`src/rtl/ring_buffer_arbiter_if.sv`:
```
// ring_buffer_arbiter_if: requester, ring_buffer and output signals of ring_buffer_arbiter
//   req_valid_i/req_data_i/req_ready_o  per-channel request handshake, channel i data at [i*WIDTH +: WIDTH]
//   rb_rst_o/rb_enable_o/rb_data_o/rb_data_i  connection to the shared ring_buffer
//   out_valid_o/out_chan_o/out_data_o  evicted word with its owning channel
//   flush_i/busy_o  present only when RB_ARB_FLUSH_EN is defined
interface ring_buffer_arbiter_if #(
  parameter int WIDTH = 8,
  parameter int N_REQ = 4
);
  localparam int CH_W = N_REQ > 1 ? $clog2(N_REQ) : 1;
  logic [N_REQ-1:0]       req_valid_i;
  logic [N_REQ*WIDTH-1:0] req_data_i;
  logic [N_REQ-1:0]       req_ready_o;
  logic                   rb_rst_o;
  logic                   rb_enable_o;
  logic [WIDTH-1:0]       rb_data_o;
  logic [WIDTH-1:0]       rb_data_i;
  logic                   out_valid_o;
  logic [CH_W-1:0]        out_chan_o;
  logic [WIDTH-1:0]       out_data_o;
`ifdef RB_ARB_FLUSH_EN
  logic                   flush_i;
  logic                   busy_o;
  modport slave (
    input  req_valid_i, req_data_i, rb_data_i, flush_i,
    output req_ready_o, rb_rst_o, rb_enable_o, rb_data_o, out_valid_o, out_chan_o, out_data_o, busy_o
  );
  modport master (
    output req_valid_i, req_data_i, rb_data_i, flush_i,
    input  req_ready_o, rb_rst_o, rb_enable_o, rb_data_o, out_valid_o, out_chan_o, out_data_o, busy_o
  );
`else
  modport slave (
    input  req_valid_i, req_data_i, rb_data_i,
    output req_ready_o, rb_rst_o, rb_enable_o, rb_data_o, out_valid_o, out_chan_o, out_data_o
  );
  modport master (
    output req_valid_i, req_data_i, rb_data_i,
    input  req_ready_o, rb_rst_o, rb_enable_o, rb_data_o, out_valid_o, out_chan_o, out_data_o
  );
`endif
endinterface

```
`src/rtl/ring_buffer_arbiter.sv`:
```
// ring_buffer_arbiter: round-robin sharing of one ring_buffer delay line, with a tag ring naming each evicted word's channel
//   clk_i  clock; rst_ni  asynchronous active-low reset
//   bus    ring_buffer_arbiter_if.slave (requesters, ring_buffer connection, evicted-word output)
//   Optional flush state enabled by defining RB_ARB_FLUSH_EN (adds bus.flush_i / bus.busy_o)
module ring_buffer_arbiter #(
  parameter int WIDTH = 8,
  parameter int DEPTH = 8,
  parameter int N_REQ = 4
) (
  input  logic clk_i,
  input  logic rst_ni,
  ring_buffer_arbiter_if.slave bus
);
  localparam int CH_W = N_REQ > 1 ? $clog2(N_REQ) : 1;
  localparam int PW   = $clog2(DEPTH);
  logic [DEPTH-1:0]           tag_vld_q, tag_vld_d;
  logic [DEPTH-1:0][CH_W-1:0] tag_ch_q, tag_ch_d;
  logic [PW-1:0]              ptr_q, ptr_d;
  logic [CH_W-1:0]            prio_q, prio_d, out_chan_q, out_chan_d, gnt_ch, idx;
  logic [WIDTH-1:0]           out_data_q, out_data_d, wdata;
  logic [N_REQ-1:0]           gnt;
  logic                       rb_rst_q, out_valid_q, out_valid_d, gnt_any, en, flushing;
`ifdef RB_ARB_FLUSH_EN
  typedef enum logic {ARB, FLUSH} state_t;
  state_t        state_q, state_d;
  logic [PW-1:0] cnt_q, cnt_d;
  assign flushing   = state_q == FLUSH;
  assign bus.busy_o = flushing;
  always_comb begin
    state_d = flushing ? (cnt_q == PW'(DEPTH-1) ? ARB : FLUSH) : (bus.flush_i && |tag_vld_q ? FLUSH : ARB);
    cnt_d   = flushing ? cnt_q + 1'b1 : '0;
  end
`else
  assign flushing = 1'b0;
`endif
  // Rotating search from prio_q; rb_rst_q holds off grants so the buffer ptr and tag ptr leave reset together.
  always_comb begin
    gnt_any = 1'b0;
    gnt_ch  = '0;
    idx     = '0;
    for (int i = 0; i < N_REQ; i++) begin
      idx = CH_W'((32'(prio_q) + i) % N_REQ);
      if (!gnt_any && !rb_rst_q && !flushing && bus.req_valid_i[idx]) begin
        gnt_any = 1'b1;
        gnt_ch  = idx;
      end
    end
    gnt   = gnt_any ? N_REQ'(1) << gnt_ch : '0;
    wdata = gnt_any ? bus.req_data_i[gnt_ch*WIDTH +: WIDTH] : '0;
    en    = gnt_any | flushing;
  end
  // A flush enable writes an invalid tag, so flushed slots never produce output later.
  always_comb begin
    tag_vld_d   = tag_vld_q;
    tag_ch_d    = tag_ch_q;
    ptr_d       = ptr_q;
    out_valid_d = en && tag_vld_q[ptr_q];
    out_chan_d  = out_valid_d ? tag_ch_q[ptr_q] : out_chan_q;
    out_data_d  = out_valid_d ? bus.rb_data_i : out_data_q;
    prio_d      = gnt_any ? (gnt_ch == CH_W'(N_REQ-1) ? '0 : gnt_ch + 1'b1) : prio_q;
    if (en) begin
      tag_vld_d[ptr_q] = gnt_any;
      tag_ch_d[ptr_q]  = gnt_ch;
      ptr_d            = ptr_q == PW'(DEPTH-1) ? '0 : ptr_q + 1'b1;
    end
  end
  always_ff @(posedge clk_i or negedge rst_ni) begin
    if (!rst_ni) begin
      rb_rst_q    <= 1'b1;
      tag_vld_q   <= '0;
      tag_ch_q    <= '0;
      ptr_q       <= '0;
      prio_q      <= '0;
      out_valid_q <= 1'b0;
      out_chan_q  <= '0;
      out_data_q  <= '0;
`ifdef RB_ARB_FLUSH_EN
      state_q     <= ARB;
      cnt_q       <= '0;
`endif
    end else begin
      rb_rst_q    <= 1'b0;
      tag_vld_q   <= tag_vld_d;
      tag_ch_q    <= tag_ch_d;
      ptr_q       <= ptr_d;
      prio_q      <= prio_d;
      out_valid_q <= out_valid_d;
      out_chan_q  <= out_chan_d;
      out_data_q  <= out_data_d;
`ifdef RB_ARB_FLUSH_EN
      state_q     <= state_d;
      cnt_q       <= cnt_d;
`endif
    end
  end
  assign bus.req_ready_o = gnt;
  assign bus.rb_rst_o    = rb_rst_q;
  assign bus.rb_enable_o = en;
  assign bus.rb_data_o   = wdata;
  assign bus.out_valid_o = out_valid_q;
  assign bus.out_chan_o  = out_chan_q;
  assign bus.out_data_o  = out_data_q;
endmodule

```
`src/flat_wrapper.sv`:
```
// flat-port wrapper written by rule: the top's interface ports become plain ports
module ring_buffer_arbiter_flat 
#(
  parameter int WIDTH = 8,
  parameter int DEPTH = 8,
  parameter int N_REQ = 4
)
  (clk_i, rst_ni, bus_req_valid_i, bus_req_data_i, bus_rb_data_i, bus_req_ready_o, bus_rb_rst_o, bus_rb_enable_o, bus_rb_data_o, bus_out_valid_o, bus_out_chan_o, bus_out_data_o);
  ring_buffer_arbiter_if #(.WIDTH(WIDTH), .N_REQ(N_REQ)) bus_i ();
  input  logic clk_i;
  input  logic rst_ni;
  input wire logic [$bits(bus_i.req_valid_i)-1:0] bus_req_valid_i;
  input wire logic [$bits(bus_i.req_data_i)-1:0] bus_req_data_i;
  input wire logic [$bits(bus_i.rb_data_i)-1:0] bus_rb_data_i;
  output wire logic [$bits(bus_i.req_ready_o)-1:0] bus_req_ready_o;
  output wire logic [$bits(bus_i.rb_rst_o)-1:0] bus_rb_rst_o;
  output wire logic [$bits(bus_i.rb_enable_o)-1:0] bus_rb_enable_o;
  output wire logic [$bits(bus_i.rb_data_o)-1:0] bus_rb_data_o;
  output wire logic [$bits(bus_i.out_valid_o)-1:0] bus_out_valid_o;
  output wire logic [$bits(bus_i.out_chan_o)-1:0] bus_out_chan_o;
  output wire logic [$bits(bus_i.out_data_o)-1:0] bus_out_data_o;
  assign bus_i.req_valid_i = bus_req_valid_i;
  assign bus_i.req_data_i = bus_req_data_i;
  assign bus_i.rb_data_i = bus_rb_data_i;
  assign bus_req_ready_o = bus_i.req_ready_o;
  assign bus_rb_rst_o = bus_i.rb_rst_o;
  assign bus_rb_enable_o = bus_i.rb_enable_o;
  assign bus_rb_data_o = bus_i.rb_data_o;
  assign bus_out_valid_o = bus_i.out_valid_o;
  assign bus_out_chan_o = bus_i.out_chan_o;
  assign bus_out_data_o = bus_i.out_data_o;
  ring_buffer_arbiter #(.WIDTH(WIDTH), .DEPTH(DEPTH), .N_REQ(N_REQ)) u_core (.clk_i(clk_i), .rst_ni(rst_ni), .bus(bus_i));
endmodule
```
`config.mk`:
```
export PLATFORM = ihp-sg13g2
export DESIGN_NAME = ring_buffer_arbiter_flat
export DESIGN_NICKNAME = d
export VERILOG_FILES = /design/src/rtl/ring_buffer_arbiter_if.sv /design/src/rtl/ring_buffer_arbiter.sv /design/src/flat_wrapper.sv
export SDC_FILE = /design/constraint.sdc
export NUM_CORES = 1
export LEC_CHECK = 0
export ABC_AREA = 1
export BUFFER_PORTS_ARGS = -buffer_cell sg13g2_buf_4
export CAP_MARGIN = 0
export CORE_MARGIN = 20
export CORE_UTILIZATION = 59
export CTS_BUF_LIST = sg13g2_buf_4
export CTS_CLUSTER_DIAMETER = 120
export CTS_CLUSTER_SIZE = 8
export DETAILED_ROUTE_END_ITERATION = 12
export PLACE_DENSITY = 0.89
export SYNTH_ARGS = -nofsm -noshare
export SYNTH_HDL_FRONTEND = slang
export SYNTH_SLANG_ARGS = --single-unit
```
`constraint.sdc`:
```
create_clock -name clk_i -period 3 [get_ports clk_i]
set_input_delay 0.6 -clock clk_i [delete_from_list [all_inputs] [get_ports clk_i]]
set_output_delay 0.6 -clock clk_i [all_outputs]
set_load 0.05 [all_outputs]
```
`ihp-sg13g2_excerpts/config.mk`:
```
# Some lines of ihp-sg13g2/config.mk
# The design's config.mk overrides what is set with ?=.
export DONT_USE_CELLS += \
sg13g2_lgcp_1 \
sg13g2_sighold \
sg13g2_slgcp_1 \
sg13g2_dfrbp_2
export IO_PLACER_V ?= Metal2
export IO_PLACER_H ?= Metal3
export CORE_MARGIN ?= 17.5
export PLACE_DENSITY ?= 0.65
export MIN_ROUTING_LAYER    ?= Metal2
export MAX_ROUTING_LAYER    ?= Metal5
```
`ihp-sg13g2_excerpts/tech.lef`:
```
# Some lines of ihp-sg13g2/lef/sg13g2_tech.lef
LAYER Metal1
  TYPE ROUTING ;
  DIRECTION HORIZONTAL ;
  PITCH 0.42 ;
  WIDTH 0.16 ;
END Metal1
LAYER Metal2
  TYPE ROUTING ;
  DIRECTION VERTICAL ;
  PITCH 0.48 ;
  WIDTH 0.20 ;
END Metal2
LAYER Metal3
  TYPE ROUTING ;
  DIRECTION HORIZONTAL ;
  PITCH 0.42 ;
  WIDTH 0.20 ;
END Metal3
LAYER Metal4
  TYPE ROUTING ;
  DIRECTION VERTICAL ;
  PITCH 0.48 ;
  WIDTH 0.20 ;
END Metal4
LAYER Metal5
  TYPE ROUTING ;
  DIRECTION HORIZONTAL ;
  PITCH 0.42 ;
  WIDTH 0.20 ;
END Metal5
# Some lines of ihp-sg13g2/lef/sg13g2_stdcell.lef
SITE CoreSite
  CLASS CORE ;
  SIZE 0.48 BY 3.78 ;
END CoreSite
```
`ihp-sg13g2_excerpts/setRC.tcl`:
```
# Some lines of ihp-sg13g2/setRC.tcl
# Resistance in kohm and capacitance in pF, per um of wire. Final timing uses extracted values instead.
set_layer_rc -layer Metal2 -resistance 2.53519E-03 -capacitance 1.69121E-04
set_layer_rc -layer Metal3 -resistance 1.54329E-03 -capacitance 1.82832E-04
set_layer_rc -layer Metal4 -resistance 6.31424E-04 -capacitance 1.66454E-04
set_layer_rc -layer Metal5 -resistance 6.84051E-04 -capacitance 8.57431E-05
set_wire_rc -signal -resistance 2.07259E-03 -capacitance 1.73072E-04
set_wire_rc -clock -resistance 2.48603E-03 -capacitance 1.44812E-04
```
`ihp-sg13g2_excerpts/cells.lib`:
```
/* Parts of the Liberty data used for synthesis and timing (excerpt, values as in the source).
   Cells: for some kinds of gate, the type with the most instances after synthesis. It also covers
   part of the worst setup path after layout. Delay tables are given for some arcs of that path, cut
   to the rows and columns near its slews and loads. Of an arc's conditions, only those that set its
   delay on the path are kept. Further tables are examples, with their first few index points only.
   Other cells, attributes and tables are omitted. */
/* ihp-sg13g2/lib/sg13g2_stdcell_typ_1p20V_25C.lib */
library (sg13g2_stdcell_typ_1p20V_25C) {
  delay_model : table_lookup;
  capacitive_load_unit (1,pf);
  leakage_power_unit : "1pW";
  time_unit : "1ns";
  voltage_unit : "1V";
  nom_temperature : 25;
  nom_voltage : 1.2;
  operating_conditions (sg13g2_stdcell_typ_1p20V_25C) {
    process : 1;
    temperature : 25;
    voltage : 1.2;
  }
  power_lut_template (POWER_7x7ds1) {
    variable_1 : input_transition_time;
    variable_2 : total_output_net_capacitance;
  }
  lu_table_template (TIMING_DELAY_7x7ds1) {
    variable_1 : input_net_transition;
    variable_2 : total_output_net_capacitance;
  }
  power_lut_template (passive_POWER_7x1ds1) {
    variable_1 : input_transition_time;
  }
  cell (sg13g2_a21oi_1) {
    area : 9.072;
    cell_leakage_power : 114.477;
    pin (Y) {
      direction : "output";
      function : "!((A1*A2)+B1)";
    }
    pin (A1) {
      direction : "input";
      capacitance : 0.00301392;
      rise_capacitance : 0.00298592;
      fall_capacitance : 0.00304192;
    }
    pin (A2) {
      direction : "input";
      capacitance : 0.00304949;
      rise_capacitance : 0.00309582;
      fall_capacitance : 0.00300316;
    }
    pin (B1) {
      direction : "input";
      capacitance : 0.00287829;
      rise_capacitance : 0.0029488;
      fall_capacitance : 0.00280779;
    }
  }
  cell (sg13g2_dfrbpq_1) {
    area : 48.9888;
    cell_leakage_power : 510.516;
    pin (Q) {
      direction : "output";
      function : "IQ";
      timing () {
        related_pin : "CLK";
        timing_sense : non_unate;
        timing_type : rising_edge;
        cell_rise (TIMING_DELAY_7x7ds1) {
          index_1 ("0.0186, 0.0966, 0.174");
          index_2 ("0.001, 0.0234, 0.039");
          values ( \
            "0.156312, 0.221556, 0.264872", \
            "0.193883, 0.259702, 0.303134", \
            "0.219552, 0.28525, 0.328671" \
          );
        }
      }
    }
    pin (CLK) {
      direction : "input";
      capacitance : 0.00276968;
      rise_capacitance : 0.00296935;
      fall_capacitance : 0.00253673;
      internal_power () {
        rise_power (passive_POWER_7x1ds1) {
          index_1 ("0.0186, 0.0966, 0.174");
          values ( \
            "0.0110468, 0.0106605, 0.0106869" \
          );
        }
      }
    }
    pin (D) {
      direction : "input";
      capacitance : 0.00141962;
      rise_capacitance : 0.00140953;
      fall_capacitance : 0.00142972;
    }
    pin (RESET_B) {
      direction : "input";
      capacitance : 0.00508666;
      rise_capacitance : 0.00509659;
      fall_capacitance : 0.00507838;
    }
    ff (IQ,IQN) {
      clear : "RESET_B'";
      clocked_on : "CLK";
      next_state : "D";
    }
  }
  cell (sg13g2_inv_1) {
    area : 5.4432;
    cell_leakage_power : 63.0032;
    pin (Y) {
      direction : "output";
      function : "!(A)";
    }
    pin (A) {
      direction : "input";
      capacitance : 0.00286745;
      rise_capacitance : 0.0029192;
      fall_capacitance : 0.00281571;
    }
  }
  cell (sg13g2_nand2_1) {
    area : 7.2576;
    cell_leakage_power : 81.2456;
    pin (Y) {
      direction : "output";
      function : "!(A*B)";
      internal_power () {
        related_pin : "B";
        rise_power (POWER_7x7ds1) {
          index_1 ("0.0186, 0.0966, 0.174");
          index_2 ("0.001, 0.0234, 0.039");
          values ( \
            "0.00191815, 0.00206323, 0.00203896", \
            "0.00176814, 0.00192937, 0.00193448", \
            "0.00188254, 0.00186873, 0.00190522" \
          );
        }
      }
    }
    pin (A) {
      direction : "input";
      capacitance : 0.00288593;
      rise_capacitance : 0.00292764;
      fall_capacitance : 0.00284422;
    }
    pin (B) {
      direction : "input";
      capacitance : 0.00297812;
      rise_capacitance : 0.00309603;
      fall_capacitance : 0.0028602;
    }
  }
  cell (sg13g2_nand3_1) {
    area : 9.072;
    pin (Y) {
      direction : "output";
      function : "!(A*B*C)";
      timing () {
        related_pin : "A";
        timing_sense : negative_unate;
        timing_type : combinational;
        cell_fall (TIMING_DELAY_7x7ds1) {
          index_1 ("0.0186, 0.0966");
          index_2 ("0.001, 0.0234");
          values ( \
            "0.0439296, 0.180243", \
            "0.0694206, 0.217081" \
          );
        }
      }
    }
    pin (A) {
      direction : "input";
      capacitance : 0.00287977;
      rise_capacitance : 0.00291574;
      fall_capacitance : 0.0028438;
    }
    pin (B) {
      direction : "input";
      capacitance : 0.00300949;
      rise_capacitance : 0.00311491;
      fall_capacitance : 0.00290407;
    }
    pin (C) {
      direction : "input";
      capacitance : 0.00297917;
      rise_capacitance : 0.00310025;
      fall_capacitance : 0.00285809;
    }
  }
  cell (sg13g2_nor2_1) {
    area : 7.2576;
    cell_leakage_power : 82.9235;
    pin (Y) {
      direction : "output";
      function : "!(A+B)";
      timing () {
        related_pin : "B";
        timing_sense : negative_unate;
        timing_type : combinational;
        cell_rise (TIMING_DELAY_7x7ds1) {
          index_1 ("0.0186, 0.0966");
          index_2 ("0.001, 0.0234");
          values ( \
            "0.0354437, 0.167884", \
            "0.0583183, 0.203188" \
          );
        }
      }
    }
    pin (A) {
      direction : "input";
      capacitance : 0.00304068;
      rise_capacitance : 0.00301218;
      fall_capacitance : 0.00306918;
    }
    pin (B) {
      direction : "input";
      capacitance : 0.00291906;
      rise_capacitance : 0.00299277;
      fall_capacitance : 0.00284534;
    }
  }
  cell (sg13g2_xor2_1) {
    area : 14.5152;
    pin (X) {
      direction : "output";
      function : "(A^B)";
      timing () {
        related_pin : "B";
        timing_sense : positive_unate;
        timing_type : combinational;
        when : "!A";
        cell_rise (TIMING_DELAY_7x7ds1) {
          index_1 ("0.0966, 0.174, 0.3294");
          index_2 ("0.001, 0.0234");
          values ( \
            "0.106176, 0.236836", \
            "0.127468, 0.258204", \
            "0.158904, 0.289961" \
          );
        }
      }
    }
    pin (A) {
      direction : "input";
      capacitance : 0.00574527;
      rise_capacitance : 0.00581365;
      fall_capacitance : 0.00567688;
    }
    pin (B) {
      direction : "input";
      capacitance : 0.00513561;
      rise_capacitance : 0.00521677;
      fall_capacitance : 0.00505445;
    }
  }
}
```
Cells and area after synthesis, for the excerpt's cell types
cells by type
  library cell                   number  area (µm²)
  nand2_1                        63      457.2
  dfrbpq_1                       41      2,008.5
  nand3_1                        38      344.7
  nor2_1                         32      232.2
  inv_1                          20      108.9
  a21oi_1                        18      163.3
  xor2_1                         1       14.5
  types not in the excerpt (20)  87      1,001.4
  all cells                      300     4,330.9

Worst setup path after layout, arc by arc
Loads are pin plus wire capacitance. Wire resistance can move a delay away from a plain table lookup.

launch
  kind = register to output
  launch clock arrival = 0.2302 ns

arc by arc
  library cell  pins      edge in and out  input wire delay (ns)  slew at the input (ns)  fanout  load (pF)  arc delay (ns)  arrival at the output (ns)
  dfrbpq_1      CLK -> Q  rise -> rise     0.0000                 0.0443                  2       0.0079     0.1889          0.4191
  buf_1         A -> X    rise -> rise     0.0000                 0.0422                  8       0.0527     0.2063          0.6254
  xor2_1        B -> X    rise -> rise     0.0006                 0.2190                  4       0.0181     0.2364          0.8624
  nand2_1       B -> Y    rise -> fall     0.0002                 0.1820                  2       0.0083     0.1152          0.9777
  nor2b_1       B_N -> Y  fall -> fall     0.0000                 0.0749                  3       0.0132     0.1130          1.0908
  nor2_1        B -> Y    fall -> rise     0.0000                 0.0535                  2       0.0094     0.0971          1.1879
  nand3_1       A -> Y    rise -> fall     0.0001                 0.0966                  1       0.0036     0.0868          1.2748
  nand2_1       A -> Y    fall -> rise     0.0000                 0.0664                  1       0.0075     0.0581          1.3329
  nand2_2       A -> Y    rise -> fall     0.0001                 0.0516                  4       0.0174     0.0756          1.4086
  buf_1         A -> X    fall -> fall     0.0001                 0.0659                  6       0.0246     0.1312          1.5399
  buf_1         A -> X    fall -> fall     0.0002                 0.0825                  8       0.0384     0.1690          1.7092
  nand3_1       B -> Y    fall -> rise     0.0008                 0.1242                  1       0.0036     0.0724          1.7824
  nand2_1       B -> Y    rise -> fall     0.0000                 0.0516                  1       0.0059     0.0671          1.8495
  nor2_1        A -> Y    fall -> rise     0.0001                 0.0494                  1       0.0075     0.0898          1.9394
  nor2b_2       A -> Y    rise -> fall     0.0001                 0.0807                  1       0.0052     0.0425          1.9820
  buf_4         A -> X    fall -> fall     0.0000                 0.0279                  1       0.0534     0.1025          2.0846

end of the path
  arrival = 2.0857 ns
  data required time = 2.4000 ns
  setup slack = 0.3143 ns

==> impl_metrics.ini <==
[run_status]
status = completed

[route]
drc = 0
finalWirelength_um = 9221
wl_per_cell_um = 23.34
drt_pass1_iterations = 4
routed_via_density = 5.782
via_count = 2284
antenna_left = 0
drt_iter0_drc = 98

[timing]
final-setup-viol-count = 0
setup_slack_ps = 314.3
period_share_pct = 89.52
slew_headroom_pct = 86.65
slew_violations = 0
worstMarginPinSlew_ps = 334.8
hold_viol_final = 0
min_period_ps = 2686
rsz0062_at_grt = no
max_freq_mhz = 372.3
fin_skew_ps = 4.941
drv_fanout = 0
fin_tns_setup_ps = 0
whs_ps = 281.7

[worst_hold_path]
hp-start = u_core.ptr_q[0]
hold_class = flip-flop to flip-flop
holdPathStages = 1
hold_end = u_core.ptr_q[0]

[clock_network]
clk_pin_slew_ps = 40
cts_sinks = 41
cts.htree.levels = 3
clk_latency_ps = 230
cts_setup_buffers = 0
ctsRootBufferMaster = buf_4
postCtsResizedCells = 0
cts_inserted_buffers = 9
cts_buffer_depth = 2
holdBufCountCts = 0
cts_tree = built

[floorplanning]
initial_utilization_pct = 63.86
ios = 71
rows = 21
core-area_um2 = 6782
die_w_um = 125.7
n_tap_cell = 0
die_y_um = 125.7
die_area_um2 = 15790

[yosys]
syn-mean-instance-area_um2 = 14.44
yosysWarningCount = 1
synth_flop_cell = dfrbpq_1
synth_most_common_cell = nand2_1
synthTopCellsByCount = nand2_1 (63), dfrbpq_1 (41), nand3_1 (38)
ys_seq_area_share_pct = 46.38
ys_seq_elements = 41
synth_area_um2 = 4331
synth_xor_area_share_pct = 1.341
synth_compound_area_share_pct = 8.251
synth.area.top_cells = dfrbpq_1 (46%), nand2_1 (11%), nand3_1 (8.0%)
yosys-mux-area-fraction_pct = 4.189
syn_inst = 300
synth_cell_type_count = 27
synth-simple-area-share_pct = 33.14
synth_comb_area_leader = simple AND/OR/NAND/NOR gates
synth_top_area_share_pct = 46.38
synth_top_area_cell = dfrbpq_1
synth_nets = 346

[critical_path]
cp-start-kind = flip-flop
cp_data_arrival_time_ps = 2090
worstSetupPathType = flip-flop to output port
endpoint_kind = output port
r2r-start = u_core.prio_q[0]
cp.required_ps = 2400
crit_fanout = 8
cpMaxStageDelayCell = xor2_1
crit_path_max_incr_delay_ps = 240
path_cells = buf_1 -> xor2_1 -> nand2_1 -> nor2b_1 -> nor2_1 -> nand3_1 -> nand2_1 -> nand2_2 -> buf_1 -> buf_1 -> nand3_1 -> nand2_1 -> nor2_1 -> nor2b_2 -> buf_4
r2r_slack_ps = 880
ff2ff_path_depth = 11
r2r_end = u_core.bus.out_chan_o[0]

[placed_design]
dp_slack_ps = 396.8
gp_congestion = 0.5160
portBuffers = 70
dp_hpwl_um = 7602

[final_layout]
diodes = 0
area_growth_pct = 27.31
nNetsFinal = 436
drive_gt1_share_pct = 24.56
fillers = 289

[run]
cap_violations = 0

[grt]
grt_max_degree = 9
antenna_found_initial = 0
overflow = 0
grt_pass1_vias = 2255
grt_pass1_wl_um = 14630
grt_usage_pct = 8.250
[registers in the layout, indices dropped and copies added, names as in the netlist]
signal                  flops
u_core.tag_vld_q            8
u_core.bus.out_chan_o       2
u_core.bus.rb_rst_o         1
u_core.tag_ch_q            16
u_core.bus.out_data_o       8
u_core.ptr_q                3
u_core.bus.out_valid_o      1
u_core.prio_q               2
[metal layers]
layer	share of wire (%)	routed length (µm)	track usage, %
Metal2	57	5277	22.96
Metal5	0	0	0
Metal3	39	3554	11.50
Metal4	4.2	389	0
[critical path: cells and delay by family (launching register included)]
kind / cells / cell delay, ps
simple gates: 10 / 830
xor+xnor: 1 / 240
flops: 1 / 190
buf+inv: 4 / 610
[kinds of logic (layout without fill, tap and decap cells)]
| family | after synthesis | in the layout |
|---|---|---|
| muxes | 10 | 10 |
| xor gates and xnor gates | 4 | 4 |
| buffers and inverters | 34 | 129 |
| DFF | 41 | 41 |
| AOI/OAI and AO/OA | 38 | 38 |
| other | 1 | 1 |
| and+or+nand+nor | 172 | 172 |
[final cells by class]
class                   count  area [µm²]  share of cell area, %
multi-input cells         224        2032                  36.85
flip-flops and latches     41        2009                  36.43
repair buffers             91        1170                  21.22
clock buffers               9       130.6                  2.369
inverters                  22       127.0                  2.303
clock inverters             7       38.10                 0.6910
tie cells                   1       7.258                 0.1316
[layout by cell type, fill, tap and decap left out, drive strengths merged]
master	n
buf	100
nand2	66
dfrbpq	41
nand3	38
nor2	36
inv	29
a21oi	18
o21ai	15
nor2b	14
mux2	10
nor3	7
nand2b	5
xnor2	3
a22oi	3
nand4	3
or2	3
a21o	2
xor2	1
tiehi	1
[how the worst max path moves through the flow]
stage          cells after the start               end                from  slack (ps)
2_1_floorplan                     14  bus_rb_data_o[6]  bus_req_valid_i[0]         360
3_3_place_gp                      18  bus_rb_data_o[6]  bus_req_valid_i[0]         450
3_5_place_dp                      16  bus_rb_data_o[3]  bus_req_valid_i[0]         400
4_1_cts                           14  bus_rb_data_o[3]    u_core.prio_q[0]         280
5_1_grt                           14  bus_rb_data_o[6]    u_core.prio_q[0]          70
6_report                          15  bus_rb_data_o[3]    u_core.prio_q[0]         310
[stage by stage]
step | cells | instance area (µm²) | utilization [%]
2_1_floorplan | 300 | 4331 | -
3_3_place_gp | 379 | 5345 | 78.81
3_5_place_dp | 379 | 5345 | 78.81
4_1_cts | 395 | 5514 | 81.30
5_1_grt | 395 | 5514 | 81.30
6_report | 395 | 5514 | 81.30
Power is not shown: default switching activity piles up to over one toggle a cycle in this logic, so the estimate is an artifact.
